===== config.mk =====
export PLATFORM = ihp-sg13g2
export DESIGN_NAME = module_uart_rx
export DESIGN_NICKNAME = d
export VERILOG_FILES = /design/src/rtl/uart_rx_pkg.sv /design/src/rtl/module_uart_rx_fifo.sv /design/src/rtl/module_uart_rx.sv
export SDC_FILE = /design/constraint.sdc
export NUM_CORES = 1
export LEC_CHECK = 0
export ABC_AREA = 1
export BUFFER_PORTS_ARGS = -buffer_cell sg13g2_buf_2
export CORE_MARGIN = 20
export CORE_UTILIZATION = 55
export DETAILED_ROUTE_END_ITERATION = 10
export MAX_ROUTING_LAYER = Metal4
export PLACE_DENSITY_LB_ADDON = 0.08
export RECOVER_POWER = 50
export SLEW_MARGIN = 10
export SYNTH_ARGS = -nofsm -noshare
export SYNTH_HDL_FRONTEND = slang
export SYNTH_SLANG_ARGS = --single-unit

===== constraint.sdc =====
create_clock -name clk_i -period 1.95 [get_ports clk_i]
set_input_delay 0.0975 -clock clk_i [delete_from_list [all_inputs] [get_ports clk_i]]
set_output_delay 0.0975 -clock clk_i [all_outputs]
set_load 0.05 [all_outputs]

===== src/rtl/uart_rx_pkg.sv =====
// Shared types and constants for the UART receive peripheral.
// Latency: n/a (declarations only).
// Backpressure: n/a.
package uart_rx_pkg;

    // Receiver FSM states.
    typedef enum logic [2:0] {
        ST_IDLE      = 3'd0,
        ST_START     = 3'd1,
        ST_DATA      = 3'd2,
        ST_STOP      = 3'd3,
        ST_WAIT_IDLE = 3'd4
    } state_t;

    // Word-aligned register addresses on the peripheral bus.
    localparam logic [31:0] ADDR_CTRL = 32'h0;
    localparam logic [31:0] ADDR_DATA = 32'h4;

    // Bit positions in the control/status register.
    localparam int STAT_NE     = 0;
    localparam int STAT_FERR   = 1;
    localparam int STAT_OVR    = 2;
    localparam int STAT_FULL   = 3;
    localparam int STAT_CNT_LO = 4;
    localparam int STAT_CNT_HI = 6;

endpackage


===== src/rtl/module_uart_rx_fifo.sv =====
// Byte buffer for received characters: circular FIFO of DEPTH entries (DEPTH <= 7).
// Latency: a push is visible at head/count the cycle after the push edge.
// Backpressure: push while full is dropped unless a pop lands on the same edge.
//
// Ports: clk_i/rst_ni clock and async active-low reset; push/push_dat write side;
//        pop read side; head_dat current head (0 when empty); full, empty, count status.
module module_uart_rx_fifo #(
    parameter int DEPTH = 4
) (
    input  logic       clk_i,
    input  logic       rst_ni,
    input  logic       push,
    input  logic [7:0] push_dat,
    input  logic       pop,
    output logic [7:0] head_dat,
    output logic       full,
    output logic       empty,
    output logic [2:0] count
);

    localparam int            PW      = (DEPTH > 1) ? $clog2(DEPTH) : 1;
    localparam logic [PW-1:0] LAST    = PW'(DEPTH - 1);
    localparam logic [2:0]    DEPTH_C = 3'(DEPTH);

    logic [7:0]    mem [2**PW];
    logic [PW-1:0] wr_ptr;
    logic [PW-1:0] rd_ptr;
    logic          do_push;
    logic          do_pop;

    // Pointers wrap explicitly so non-power-of-two depths stay correct.
    function automatic logic [PW-1:0] next_ptr(input logic [PW-1:0] p);
        return (p == LAST) ? '0 : p + 1'b1;
    endfunction

    assign full    = (count == DEPTH_C);
    assign empty   = (count == 3'd0);
    assign do_pop  = pop && !empty;
    // A pop on the same edge frees the slot, so a push into a full buffer still lands.
    assign do_push = push && (!full || do_pop);

    assign head_dat = empty ? 8'h00 : mem[rd_ptr];

    always_ff @(posedge clk_i or negedge rst_ni) begin
        if (!rst_ni) begin
            wr_ptr <= '0;
            rd_ptr <= '0;
            count  <= 3'd0;
        end else begin
            if (do_push) wr_ptr <= next_ptr(wr_ptr);
            if (do_pop)  rd_ptr <= next_ptr(rd_ptr);
            case ({do_push, do_pop})
                2'b10:   count <= count + 3'd1;
                2'b01:   count <= count - 3'd1;
                default: count <= count;
            endcase
        end
    end

    // Storage needs no reset: head_dat is masked while empty.
    always_ff @(posedge clk_i) begin
        if (do_push) mem[wr_ptr] <= push_dat;
    end

endmodule


===== src/rtl/module_uart_rx.sv =====
// UART 8N1 receiver with 16x oversampling and a polled register interface.
// Latency: byte visible on the bus 1 clock after the mid-stop-bit sample (~9.5 bit times after start edge).
// Backpressure: none on the line; a byte arriving with the buffer full is dropped and OVR is set.
//
// Ports: clk_i system clock; rst_ni async active-low reset; rx serial line (idle high, async);
//        we_proc_i write strobe; do_proc_i write data; addr_proc_i byte address (0x0 ctrl/status,
//        0x4 data); do_proc_o combinational read data.
// Build option: define UART_RX_FIFO_EN for a 4-entry FIFO, otherwise a single holding register.
module module_uart_rx
    import uart_rx_pkg::*;
#(
    parameter int CLK_FREQ_HZ = 10_000_000,
    parameter int BAUD        = 9600,
    parameter int OSR         = 16
) (
    input  logic        clk_i,
    input  logic        rst_ni,
    input  logic        rx,
    input  logic        we_proc_i,
    input  logic [31:0] do_proc_i,
    input  logic [31:0] addr_proc_i,
    output logic [31:0] do_proc_o
);

`ifdef UART_RX_FIFO_EN
    localparam int FIFO_DEPTH = 4;
`else
    localparam int FIFO_DEPTH = 1;
`endif

    localparam int         DIV       = CLK_FREQ_HZ / (BAUD * OSR);
    localparam logic [15:0] DIV_LAST  = 16'(DIV - 1);
    localparam logic [3:0]  SAMP_MID  = 4'(OSR / 2 - 1);
    localparam logic [3:0]  SAMP_LAST = 4'(OSR - 1);

    logic        rx_meta;
    logic        rx_sync;
    logic [15:0] tick_cnt;
    logic        tick;
    state_t      state;
    logic [3:0]  samp_cnt;
    logic [2:0]  bit_cnt;
    logic [7:0]  shift_dat;
    logic        start_det;
    logic        stop_smp;
    logic        push_req;
    logic        ferr_set;
    logic        ovr_set;
    logic        wr_ctrl;
    logic        pop_req;
    logic        ferr;
    logic        ovr;
    logic [7:0]  head_dat;
    logic        fifo_full;
    logic        fifo_empty;
    logic [2:0]  fifo_count;
    logic        unused_wdat;

    assign unused_wdat = ^do_proc_i[31:3];

    // Two-flop synchroniser, reset to the idle line level so reset never looks like a start bit.
    always_ff @(posedge clk_i or negedge rst_ni) begin
        if (!rst_ni) begin
            rx_meta <= 1'b1;
            rx_sync <= 1'b1;
        end else begin
            rx_meta <= rx;
            rx_sync <= rx_meta;
        end
    end

    assign start_det = (state == ST_IDLE) && !rx_sync;
    assign tick      = (tick_cnt == DIV_LAST);

    // Free-running oversample tick; realigned to the start edge so sampling phase is deterministic.
    always_ff @(posedge clk_i or negedge rst_ni) begin
        if (!rst_ni) begin
            tick_cnt <= 16'd0;
        end else if (start_det || tick) begin
            tick_cnt <= 16'd0;
        end else begin
            tick_cnt <= tick_cnt + 16'd1;
        end
    end

    assign stop_smp = (state == ST_STOP) && tick && (samp_cnt == SAMP_LAST);
    assign push_req = stop_smp && rx_sync;
    assign ferr_set = stop_smp && !rx_sync;

    always_ff @(posedge clk_i or negedge rst_ni) begin
        if (!rst_ni) begin
            state     <= ST_IDLE;
            samp_cnt  <= 4'd0;
            bit_cnt   <= 3'd0;
            shift_dat <= 8'h00;
        end else begin
            case (state)
                ST_IDLE: begin
                    if (!rx_sync) begin
                        state    <= ST_START;
                        samp_cnt <= 4'd0;
                    end
                end
                ST_START: begin
                    if (tick) begin
                        if (samp_cnt == SAMP_MID) begin
                            // Mid start bit: a line back high means a glitch, not a frame.
                            samp_cnt <= 4'd0;
                            bit_cnt  <= 3'd0;
                            state    <= rx_sync ? ST_IDLE : ST_DATA;
                        end else begin
                            samp_cnt <= samp_cnt + 4'd1;
                        end
                    end
                end
                ST_DATA: begin
                    if (tick) begin
                        if (samp_cnt == SAMP_LAST) begin
                            samp_cnt  <= 4'd0;
                            shift_dat <= {rx_sync, shift_dat[7:1]};  // LSB arrives first
                            bit_cnt   <= bit_cnt + 3'd1;
                            if (bit_cnt == 3'd7) state <= ST_STOP;
                        end else begin
                            samp_cnt <= samp_cnt + 4'd1;
                        end
                    end
                end
                ST_STOP: begin
                    if (tick) begin
                        if (samp_cnt == SAMP_LAST) begin
                            samp_cnt <= 4'd0;
                            state    <= rx_sync ? ST_IDLE : ST_WAIT_IDLE;
                        end else begin
                            samp_cnt <= samp_cnt + 4'd1;
                        end
                    end
                end
                ST_WAIT_IDLE: begin
                    // Hold off through a break until the line returns high.
                    if (rx_sync) state <= ST_IDLE;
                end
                default: state <= ST_IDLE;
            endcase
        end
    end

    assign wr_ctrl = we_proc_i && (addr_proc_i == ADDR_CTRL);
    assign pop_req = wr_ctrl && do_proc_i[STAT_NE];
    // A pop on the same edge makes room, so that case is not an overrun.
    assign ovr_set = push_req && fifo_full && !pop_req;

    // Sticky flags; a new event beats a simultaneous clear.
    always_ff @(posedge clk_i or negedge rst_ni) begin
        if (!rst_ni) begin
            ferr <= 1'b0;
            ovr  <= 1'b0;
        end else begin
            if (ferr_set)                          ferr <= 1'b1;
            else if (wr_ctrl && do_proc_i[STAT_FERR]) ferr <= 1'b0;
            if (ovr_set)                           ovr  <= 1'b1;
            else if (wr_ctrl && do_proc_i[STAT_OVR])  ovr  <= 1'b0;
        end
    end

    module_uart_rx_fifo #(
        .DEPTH (FIFO_DEPTH)
    ) u_fifo (
        .clk_i    (clk_i),
        .rst_ni   (rst_ni),
        .push     (push_req),
        .push_dat (shift_dat),
        .pop      (pop_req),
        .head_dat (head_dat),
        .full     (fifo_full),
        .empty    (fifo_empty),
        .count    (fifo_count)
    );

    always_comb begin
        do_proc_o = 32'h0;
        if (addr_proc_i == ADDR_CTRL) begin
            do_proc_o[STAT_NE]                  = !fifo_empty;
            do_proc_o[STAT_FERR]                = ferr;
            do_proc_o[STAT_OVR]                 = ovr;
            do_proc_o[STAT_FULL]                = fifo_full;
            do_proc_o[STAT_CNT_HI:STAT_CNT_LO]  = fifo_count;
        end else if (addr_proc_i == ADDR_DATA) begin
            do_proc_o = {24'h0, head_dat};
        end
    end

endmodule


Word-level counts from Yosys, hierarchy flattened
Memories as Yosys holds them, arrays and structs flattened.
Cells that the tools add are included.
- register bits after elaboration: 43
- RAM bits: 16
- input bits: 68
- output and inout port bits: 32
- word-level logic and storage cells: 111
- memories: 1
- $add $sub $neg: 7
- eq/ne operators: 22
- mux-type cells: 37
- reductions and logical operators: 32
- memory list (memory ; words ; width ; rd ports ; clocked after Yosys merged registers in ; wr ports ; line ; text):
    u_fifo.mem ; 2 ; 8 ; 1 ; 0 ; 1 ; module_uart_rx_fifo.sv:25 ; logic [7:0] mem [2**PW];
- operators by type and width (cell ; count):
    3-bit two-way mux ; 14
    32-bit by 3-bit equality test with 1-bit output (second input constant) ; 1
    32-bit zero test ; 1
    4-bit two-way mux ; 5
    16-bit by 1-bit adder with 16-bit output (second input constant) ; 1
    16-bit by 7-bit equality test with 1-bit output (second input constant) ; 1
    16-bit two-way mux ; 1
    8-bit two-way mux ; 2
    2-bit != test (second input constant) ; 8
    3-bit one-hot mux with 5 select lines ; 1
    1-bit logical AND ; 13
    3-bit one-hot mux with 2 select lines ; 2
    4-bit one-hot mux with 3 select lines ; 1
    1-bit two-way mux ; 9
    9-bit AND reduction ; 1
    2-bit nonzero test ; 4
    7-bit two-way mux ; 1
    3-bit by 1-bit adder with 3-bit output (second input constant) ; 2
    3-bit by 1-bit equality test with 1-bit output (second input constant) ; 2
    3-bit by 2-bit equality test with 1-bit output (second input constant) ; 2
    3-bit equality test (second input constant) ; 2
    3-bit zero test ; 2
    5-bit AND reduction ; 1
    4-bit by 1-bit adder with 4-bit output (second input constant) ; 1
    14 further kinds ; 20

Logic depth before layout (Yosys ltp)
Gate-level depths: netlist (run 1).
- depth in word-level cells: 8
- gate-level depth with buffers: 12
- mapped depth without buffers: 12

Hierarchy
Synthesis (run 1) repeated with hierarchy kept, for this count alone.
- cells, all modules: 339
- area total of the unflattened synthesis: 4815.3 µm²
- modules (own cells, without submodules) (module ; times used ; cells each ; area each (µm²)):
    module_uart_rx ; 1 ; 276 ; 3743.0
    module_uart_rx_fifo ; 1 ; 63 ; 1072.3

Worst setup path after synthesis (run 1)
Ideal clock, no wire load.
- path type: register -> register
- start: reg tick_cnt[0]
- end: reg tick_cnt[15]
- setup time: 0.119 ns
- data arrival time: 1.176 ns
- required time: 1.831 ns
- path slack: 0.655 ns
- stages on the path, launching flop included: 10
- buffers on the path: 0
- period minus slack after synthesis: 1.295 ns
- path through: dfrbpq_1 nand2_2 nor3_2 nand4_1 nor3_2 nand4_1 nor3_2 nand2_2 nand2_2 nor2b_2
- cells in the longest elaborated chain, start to end: 3
- elaborated cells between the ends (all ways): 4
- classes of those cells: 1 x add/sub; 1 x eq/ne; 1 x mux; 1 x reduce/logical
- RTL lines (element ; line ; text):
    start: declaration ; module_uart_rx.sv:38 ; logic [15:0] tick_cnt;
    start signal: assignment ; module_uart_rx.sv:82 ; tick_cnt <= tick_cnt + 16'd1;
    branches (longest 2 deep; another with 16-bit by 1-bit adder with 16-bit output) ; n/a ;
    16-bit two-way mux * ; module_uart_rx.sv:79 ; end else if (start_det || tick) begin
Every way passes the cells marked *.
A chain may end at the register's enable or synchronous reset.

Worst setup path after layout (run 1)
- start: reg tick_cnt[9]
- end: reg shift_dat[2]
- cells in the longest elaborated chain, start to end: 2
- RTL lines (element ; line ; text):
    16-bit by 7-bit equality test with 1-bit output ; module_uart_rx.sv:73 ; assign tick = (tick_cnt == DIV_LAST);
    3-bit AND reduction (no line) ; n/a ;
    end signal: assignment ; module_uart_rx.sv:120 ; shift_dat <= {rx_sync, shift_dat[7:1]};
    end: declaration ; module_uart_rx.sv:43 ; logic [7:0] shift_dat;
No other way between the ends.

==> run summary, run 1 <==
Status = finished, final reports clean
Proportion of synthesized area in mux cells = 0.00750
Max-fanout violation count = 0
Largest family of logic cells by synthesized area = simple AND/OR/NAND/NOR gates
Worst R2R Path Depth = 8
Antenna viol nets, final = 0
Root buf cell = buf_4
Vias in the first global route = 2,284
Final setup viols = 0
Max_cap viols = 0
Drt first pass iters = 4
CP Data Arrival Time = 1.67 ns
Post-CTS setup buffer count = 0
Metal3 wire len = 3720 µm
Register area share after synthesis = 0.496
Initial core utilization = 0.570
Critical R2R Launch = tick_cnt[9]
Die outline area = 17,900 µm²
DP Cell Count = 416
Non-Filler Instances = 433
Clk_skew = 0.00400 ns
Worst-Margin Slew = 0.426 ns
Iter 0 DRT Violations = 128
Syn Inst Count = 356
GRT Total Usage = 0.0920
Placer Congestion = 0.650
Setup slack, reg-to-reg = 0.37 ns
Skew-Pair Late Insertion Delay = 0.23 ns
Antenna cells = 0
Class of the worst hold path = in -> async
Port Buffers = 46
Crit share post-route = 0.808
Crit-path cells = nor2_1, nand3_1, nor4_1, nand3_1, nor2_1, buf_1, nand2_1, o21ai_1
Die H = 134 µm
Count of unique library cells instantiated by Yosys = 27
Die width = 134 µm
Max Fclk = 635 MHz
H-tree depth = 3
Register bit total from synthesis = 49
Worst slew margin = 0.830
Leak = 205 nW
CP endpoint kind = flop
Routed length per instance = 19.2 µm
PD cells = 419 nW/µm²
Tapcell count = 0
Synth Flop Type = dfrbpq_1
Row Count = 24
Final hold slack = 0.0983 ns
Slowest CP cell = nor2_1
Vias = 2,231
YS warnings = 2
Syn-to-layout area delta = 14.3%
Final nets = 496
Tmin final = 1.58 ns
Number of buffers created by CTS = 9
CTS max path bufs = 2
Xor/xnor share of the synthesized area = 0.00600
Mean Syn Cell Area = 13.6 µm²
WL Metal2 = 4470 µm
Crit Path Class = reg -> reg
Final Max Tran Viols = 0
Slowest cell delay on critical path = 0.29 ns
Setup_tns = 0 ns
Post-synthesis compound-gate area fraction = 0.0840
Mapped Area = 4840 µm²
Peak supply drop = 3.41 mV
Critical path data required time = 2.04 ns
Simple-gate share of the synthesized area = 0.299
Drt via density = 5.15
Critical path peak fanout = 8
Total grt overflow = 0
Global-route wire length before repair = 13,400 µm
CTS tree = built
RSZ-0062 raised after global routing = false
Crit start category = flop
Routed wl Metal4 = 138 µm
Clock-pin slew on the worst setup and hold paths = 0.05 ns
Ports = 100
Reg-to-Reg End = shift_dat[2]
Routed wire length = 8320 µm
Hold Vio Cnt, Final = 0
Detail Placement HPWL = 6930 µm
CTS Sinks = 49
Remaining DRCs = 0
Largest net degree at the start of global routing = 9
Core area = 8490 µm²
Share of cells above drive strength 1 = 0.152
Initial antenna violation count = 0
cells in the final DEF, fill, tap and decap left out:
| master | netlist | final |
|---|---|---|
| nor2b_1 | 6 | 6 |
| tielo | 1 | 24 |
| nand2_1 | 50 | 50 |
| nor3_1 | 21 | 21 |
| nand4_1 | 4 | 4 |
| inv_2 | 1 | 1 |
| dfrbpq_1 | 49 | 49 |
| a22oi_1 | 2 | 2 |
| tiehi | 1 | 8 |
| nand2b_1 | 2 | 2 |
| dlygate4sd3_1 | 0 | 1 |
| nor2_1 | 59 | 59 |
| nor2b_2 | 1 | 1 |
| buf_2 | 0 | 44 |
| and2_1 | 4 | 4 |
| inv_1 | 54 | 61 |
| o21ai_1 | 29 | 29 |
| a21oi_1 | 12 | 12 |
| a21o_1 | 1 | 1 |
| nor4_1 | 1 | 1 |
| mux2_1 | 2 | 2 |
| buf_4 | 1 | 9 |
| nor2_2 | 3 | 3 |
| nand2_2 | 4 | 4 |
| nand3_1 | 15 | 15 |
| xnor2_1 | 2 | 2 |
| nand3b_1 | 1 | 1 |
| buf_1 | 26 | 13 |
| nor3_2 | 4 | 4 |
power breakdown:
part           total (mW)  internal, mW  switching (mW)
Combinational       0.376         0.120           0.256
Clock               0.398         0.181           0.217
Sequential           1.55          1.50          0.0483
worst max-delay path: cells and delay by family, from the launching register on:
family	cells	cell delay (ns)
and+or+nand+nor	6	0.97
AOI/OAI and AO/OA	1	0.05
DFF	1	0.21
buffers and inverters	1	0.21
cell families after synthesis:
logic type                Yosys count
muxes                               2
DFF                                49
other                               2
buffers and inverters              82
AOI/OAI and AO/OA                  44
and+or+nand+nor                   175
xor gates and xnor gates            2
stage by stage:
stage	power (mW)	utilization	setup slack [ns]	instance area, µm²
floorplan	1.84	-	0.655	5060
global placement	1.93	0.630	0.414	5350
detailed placement	1.94	0.630	0.403	5350
CTS	2.34	0.652	0.391	5540
global route	2.43	0.651	0.227	5530
finish	2.32	0.651	0.375	5530
worst max-delay path by stage:
stage                   start               end  cells past startpoint
4_1_cts           tick_cnt[9]      shift_dat[2]                      8
3_3_place_gp   addr_proc_i[0]  u_fifo.mem[0][7]                     11
2_1_floorplan     tick_cnt[0]      tick_cnt[15]                      9
6_report          tick_cnt[9]      shift_dat[2]                      8
3_5_place_dp   addr_proc_i[0]  u_fifo.mem[0][7]                     11
5_1_grt           tick_cnt[9]        bit_cnt[2]                      9
cells in the mapped netlist (2+ instances only):
cell type | n | area (µm²)
nand2_1 | 50 | 363
mux2_1 | 2 | 36.3
o21ai_1 | 29 | 263
and2_1 | 4 | 36.3
nand3_1 | 15 | 136
nor3_1 | 21 | 191
nor2_1 | 59 | 428
nor3_2 | 4 | 65.3
dfrbpq_1 | 49 | 2400
a21oi_1 | 12 | 109
nor2b_1 | 6 | 54.4
xnor2_1 | 2 | 29.0
a22oi_1 | 2 | 21.7
nand4_1 | 4 | 43.5
buf_1 | 26 | 189
nor2_2 | 3 | 32.7
inv_1 | 54 | 294
nand2_2 | 4 | 43.5
nand2b_1 | 2 | 18.1
layout make-up:
type,count,area (µm²)
Clock buffer,9,131
Sequential cell,49,2400
Multi-Input combinational cell,223,1920
Timing Repair Buffer,58,510
Fill cell,462,2960
Inverter,55,301
Clock inverter,7,38.1
Tie cell,32,232
what timing repair did:
action	CTS	global route
hold endpoints to repair	1	0
hold buffers	1	0
gates resized for setup	0	0
registers in the layout, indices dropped and copies added (netlist names), 3 cells and up:
signal        flops
bit_cnt           3
samp_cnt          4
shift_dat         8
state             3
tick_cnt         16
u_fifo.count      3
u_fifo.mem        8
per-layer routing:
layer	GRT usage	part of all wire
Metal2	0.169	0.54
Metal3	0.103	0.45
Metal4	0	0.017
Metal5	-	0
No activity file was read; power rests on OpenSTA's default activity.
==> inputs of run 2 (changes only) <==
- CORE_UTILIZATION: 55 -> 47
- clock period: 1.95 -> 1.3 ns (I/O delays scaled with it)
==> run 2 against run 1 <==
Against the previous run: the flow now finishes with violations (setup timing); worst hold slack got worse by 0.031 ns; clock skew barely moved; fmax rose by 18%; routed wire length rose by 14%; design area rose by 12%; worst setup slack got worse by 0.41 ns; critical endpoint is now u_fifo.count[1].
==> run summary, run 2 (synthesized netlist as in run 1, its figures left out) <==
Status = complete, but fails checks
Failing checks = setup timing
Setup slack, reg-to-reg = -0.04 ns
Leading registers by flop count = tick_cnt x16, shift_dat x8, u_fifo.mem x8
Worst slew margin = 0.885
Leak = 264 nW
Reg area = 2410 µm²
Clock-pin slew on the worst setup and hold paths = 0.05 ns
Worst-Margin Slew = 0.288 ns
Die width = 141 µm
Final hold slack = 0.0676 ns
Max_cap viols = 0
Most frequent cells in the layout = inv_1, buf_1, buf_2, nor2_1
Hold Vio Cnt, Final = 0
Initial antenna violation count = 0
Crit share post-route = 1.03
H-tree depth = 3
Final setup viols = 9
Global-route wire length before repair = 14,300 µm
Tmin final = 1.34 ns
Drt first pass iters = 4
Pre-CTS setup slack = -0.0978 ns
PD cells = 599 nW/µm²
CP Data Arrival Time = 1.46 ns
Crit path top cell by count = nand2_1
Detail Placement HPWL = 7410 µm
Number of buffers created by CTS = 9
Drt via density = 5.09
Syn-to-layout area delta = 27.8%
Reg-to-Reg End = u_fifo.count[1]
Crit Path Class = reg -> reg
Hold endpoint = ferr
Clk_skew = 0.00436 ns
Critical path peak fanout = 3
Footprint of the multi-input gates = 2100 µm²
CP bufs+invs = 2
Die H = 141 µm
Die outline area = 20,000 µm²
WL Metal2 = 5180 µm
Iter 0 DRT Violations = 77
Final Max Tran Viols = 0
Critical path data required time = 1.42 ns
Commonest non-fill, non-tap cell in the layout = inv_1
GRT Total Usage = 0.0881
Core area = 9950 µm²
Initial core utilization = 0.486
Max Fclk = 748 MHz
Class of the worst hold path = in -> reg
CTS Sinks = 49
Routed length per instance = 19.4 µm
Metal3 wire len = 4120 µm
Max-fanout violation count = 0
Placer Congestion = 0.611
Tapcell count = 0
Hold Path Stages = 3
Skew-Pair Late Insertion Delay = 0.23 ns
Vias = 2,477
Fill cells = 542
Row Count = 26
Final nets = 550
Antenna cells = 0
Slowest CP cell = dfrbpq_2
Port Buffers = 46
CTS tree = built
Final WS setup = -0.0372 ns
Reg with most FFs = tick_cnt
RSZ-0062 raised after global routing = true
Remaining DRCs = 0
Vias in the first global route = 2,427
Total grt overflow = 0
Crit-path cells = nor2_2, nand3_1, nor2_1, nand3_1, buf_2, nor3_2, inv_1, nand2_1, xnor2_1, nand2_1, nand2_1
Max reg flops = 16
Antenna viol nets, final = 0
Ports = 100
Slowest cell delay on critical path = 0.20 ns
Peak supply drop = 13.0 mV
HP Start = do_proc_i[1]
CP endpoint kind = flop
Crit path max-delay family = simple AND/OR/NAND/NOR gates
CTS max path bufs = 2
Share of cells above drive strength 1 = 0.242
Routed wire length = 9470 µm
Critical R2R Launch = tick_cnt[4]
Crit start category = flop
Routed wl Metal4 = 172 µm
Largest net degree at the start of global routing = 9
Worst R2R Path Depth = 11
Root buf cell = buf_4
## run 2: cell types whose count changed in the layout (fill, tap and decap cells not counted), moves of 3 or more
cell	previous run	this run
nor3_1	21	8
nor2_2	3	17
nand2_1	50	44
buf_2	44	49
dfrbpq_2	0	5
dfrbpq_1	49	44
nand2_2	4	10
buf_1	13	57
nor3_2	4	17
buf_4	9	12
nor2_1	59	45
## run 2: layer usage
metal / part of all wire / GRT usage
Metal5: 0 / -
Metal3: 0.44 / 0.0981
Metal4: 0.018 / 0
Metal2: 0.55 / 0.163
## run 2: cell type report
cell class	count	area share
tie	32	0.0376
inverter	55	0.0493
multi-input combinational	223	0.340
sequential	49	0.390
clock inverter	7	0.00616
clock buffer	9	0.0211
timing repair buffer	112	0.156
## run 2: repair_timing
| action | CTS | global route |
|---|---|---|
| pin swaps | 1 | 13 |
| setup buffers | 4 | 2 |
| hold endpoints to repair | 1 | 0 |
| cloned | 0 | 0 |
| resized for setup | 14 | 36 |
| setup endpoints to repair | 31 | 51 |
| hold buffers | 1 | 0 |
## run 2: report_power, final
group,internal (mW),switching [mW]
Combinational,0.280,0.493
Sequential,2.25,0.0656
Clock,0.271,0.343
Total,2.80,0.902
## run 2: metrics by stage
stage               utilization  std cells  area, µm²  total power [mW]  setup TNS, ns
floorplan                     -        386       5060              2.77              0
global placement          0.577        466       5740              2.97         -0.529
detailed placement        0.577        466       5740              2.99          -1.35
CTS                       0.604        486       6010              3.63         -0.209
global route              0.621        487       6180              3.87          -2.98
finish                    0.621        487       6180              3.71         -0.150
## run 2: worst min-delay path, stage by stage
cell and delay (ns):
buf_2 0.05, nor2b_1 0.10, o21ai_1 0.06
## run 2: worst max-delay path by stage
stage	from	end	slack, ns	cells after the start
floorplan	tick_cnt[0]	tick_cnt[15]	0.005	9
global placement	tick_cnt[8]	shift_dat[2]	-0.06	11
detailed placement	tick_cnt[8]	u_fifo.count[0]	-0.1	11
CTS	tick_cnt[4]	u_fifo.count[1]	-0.04	11
global route	tick_cnt[12]	samp_cnt[1]	-0.16	12
finish	tick_cnt[4]	u_fifo.count[1]	-0.04	11
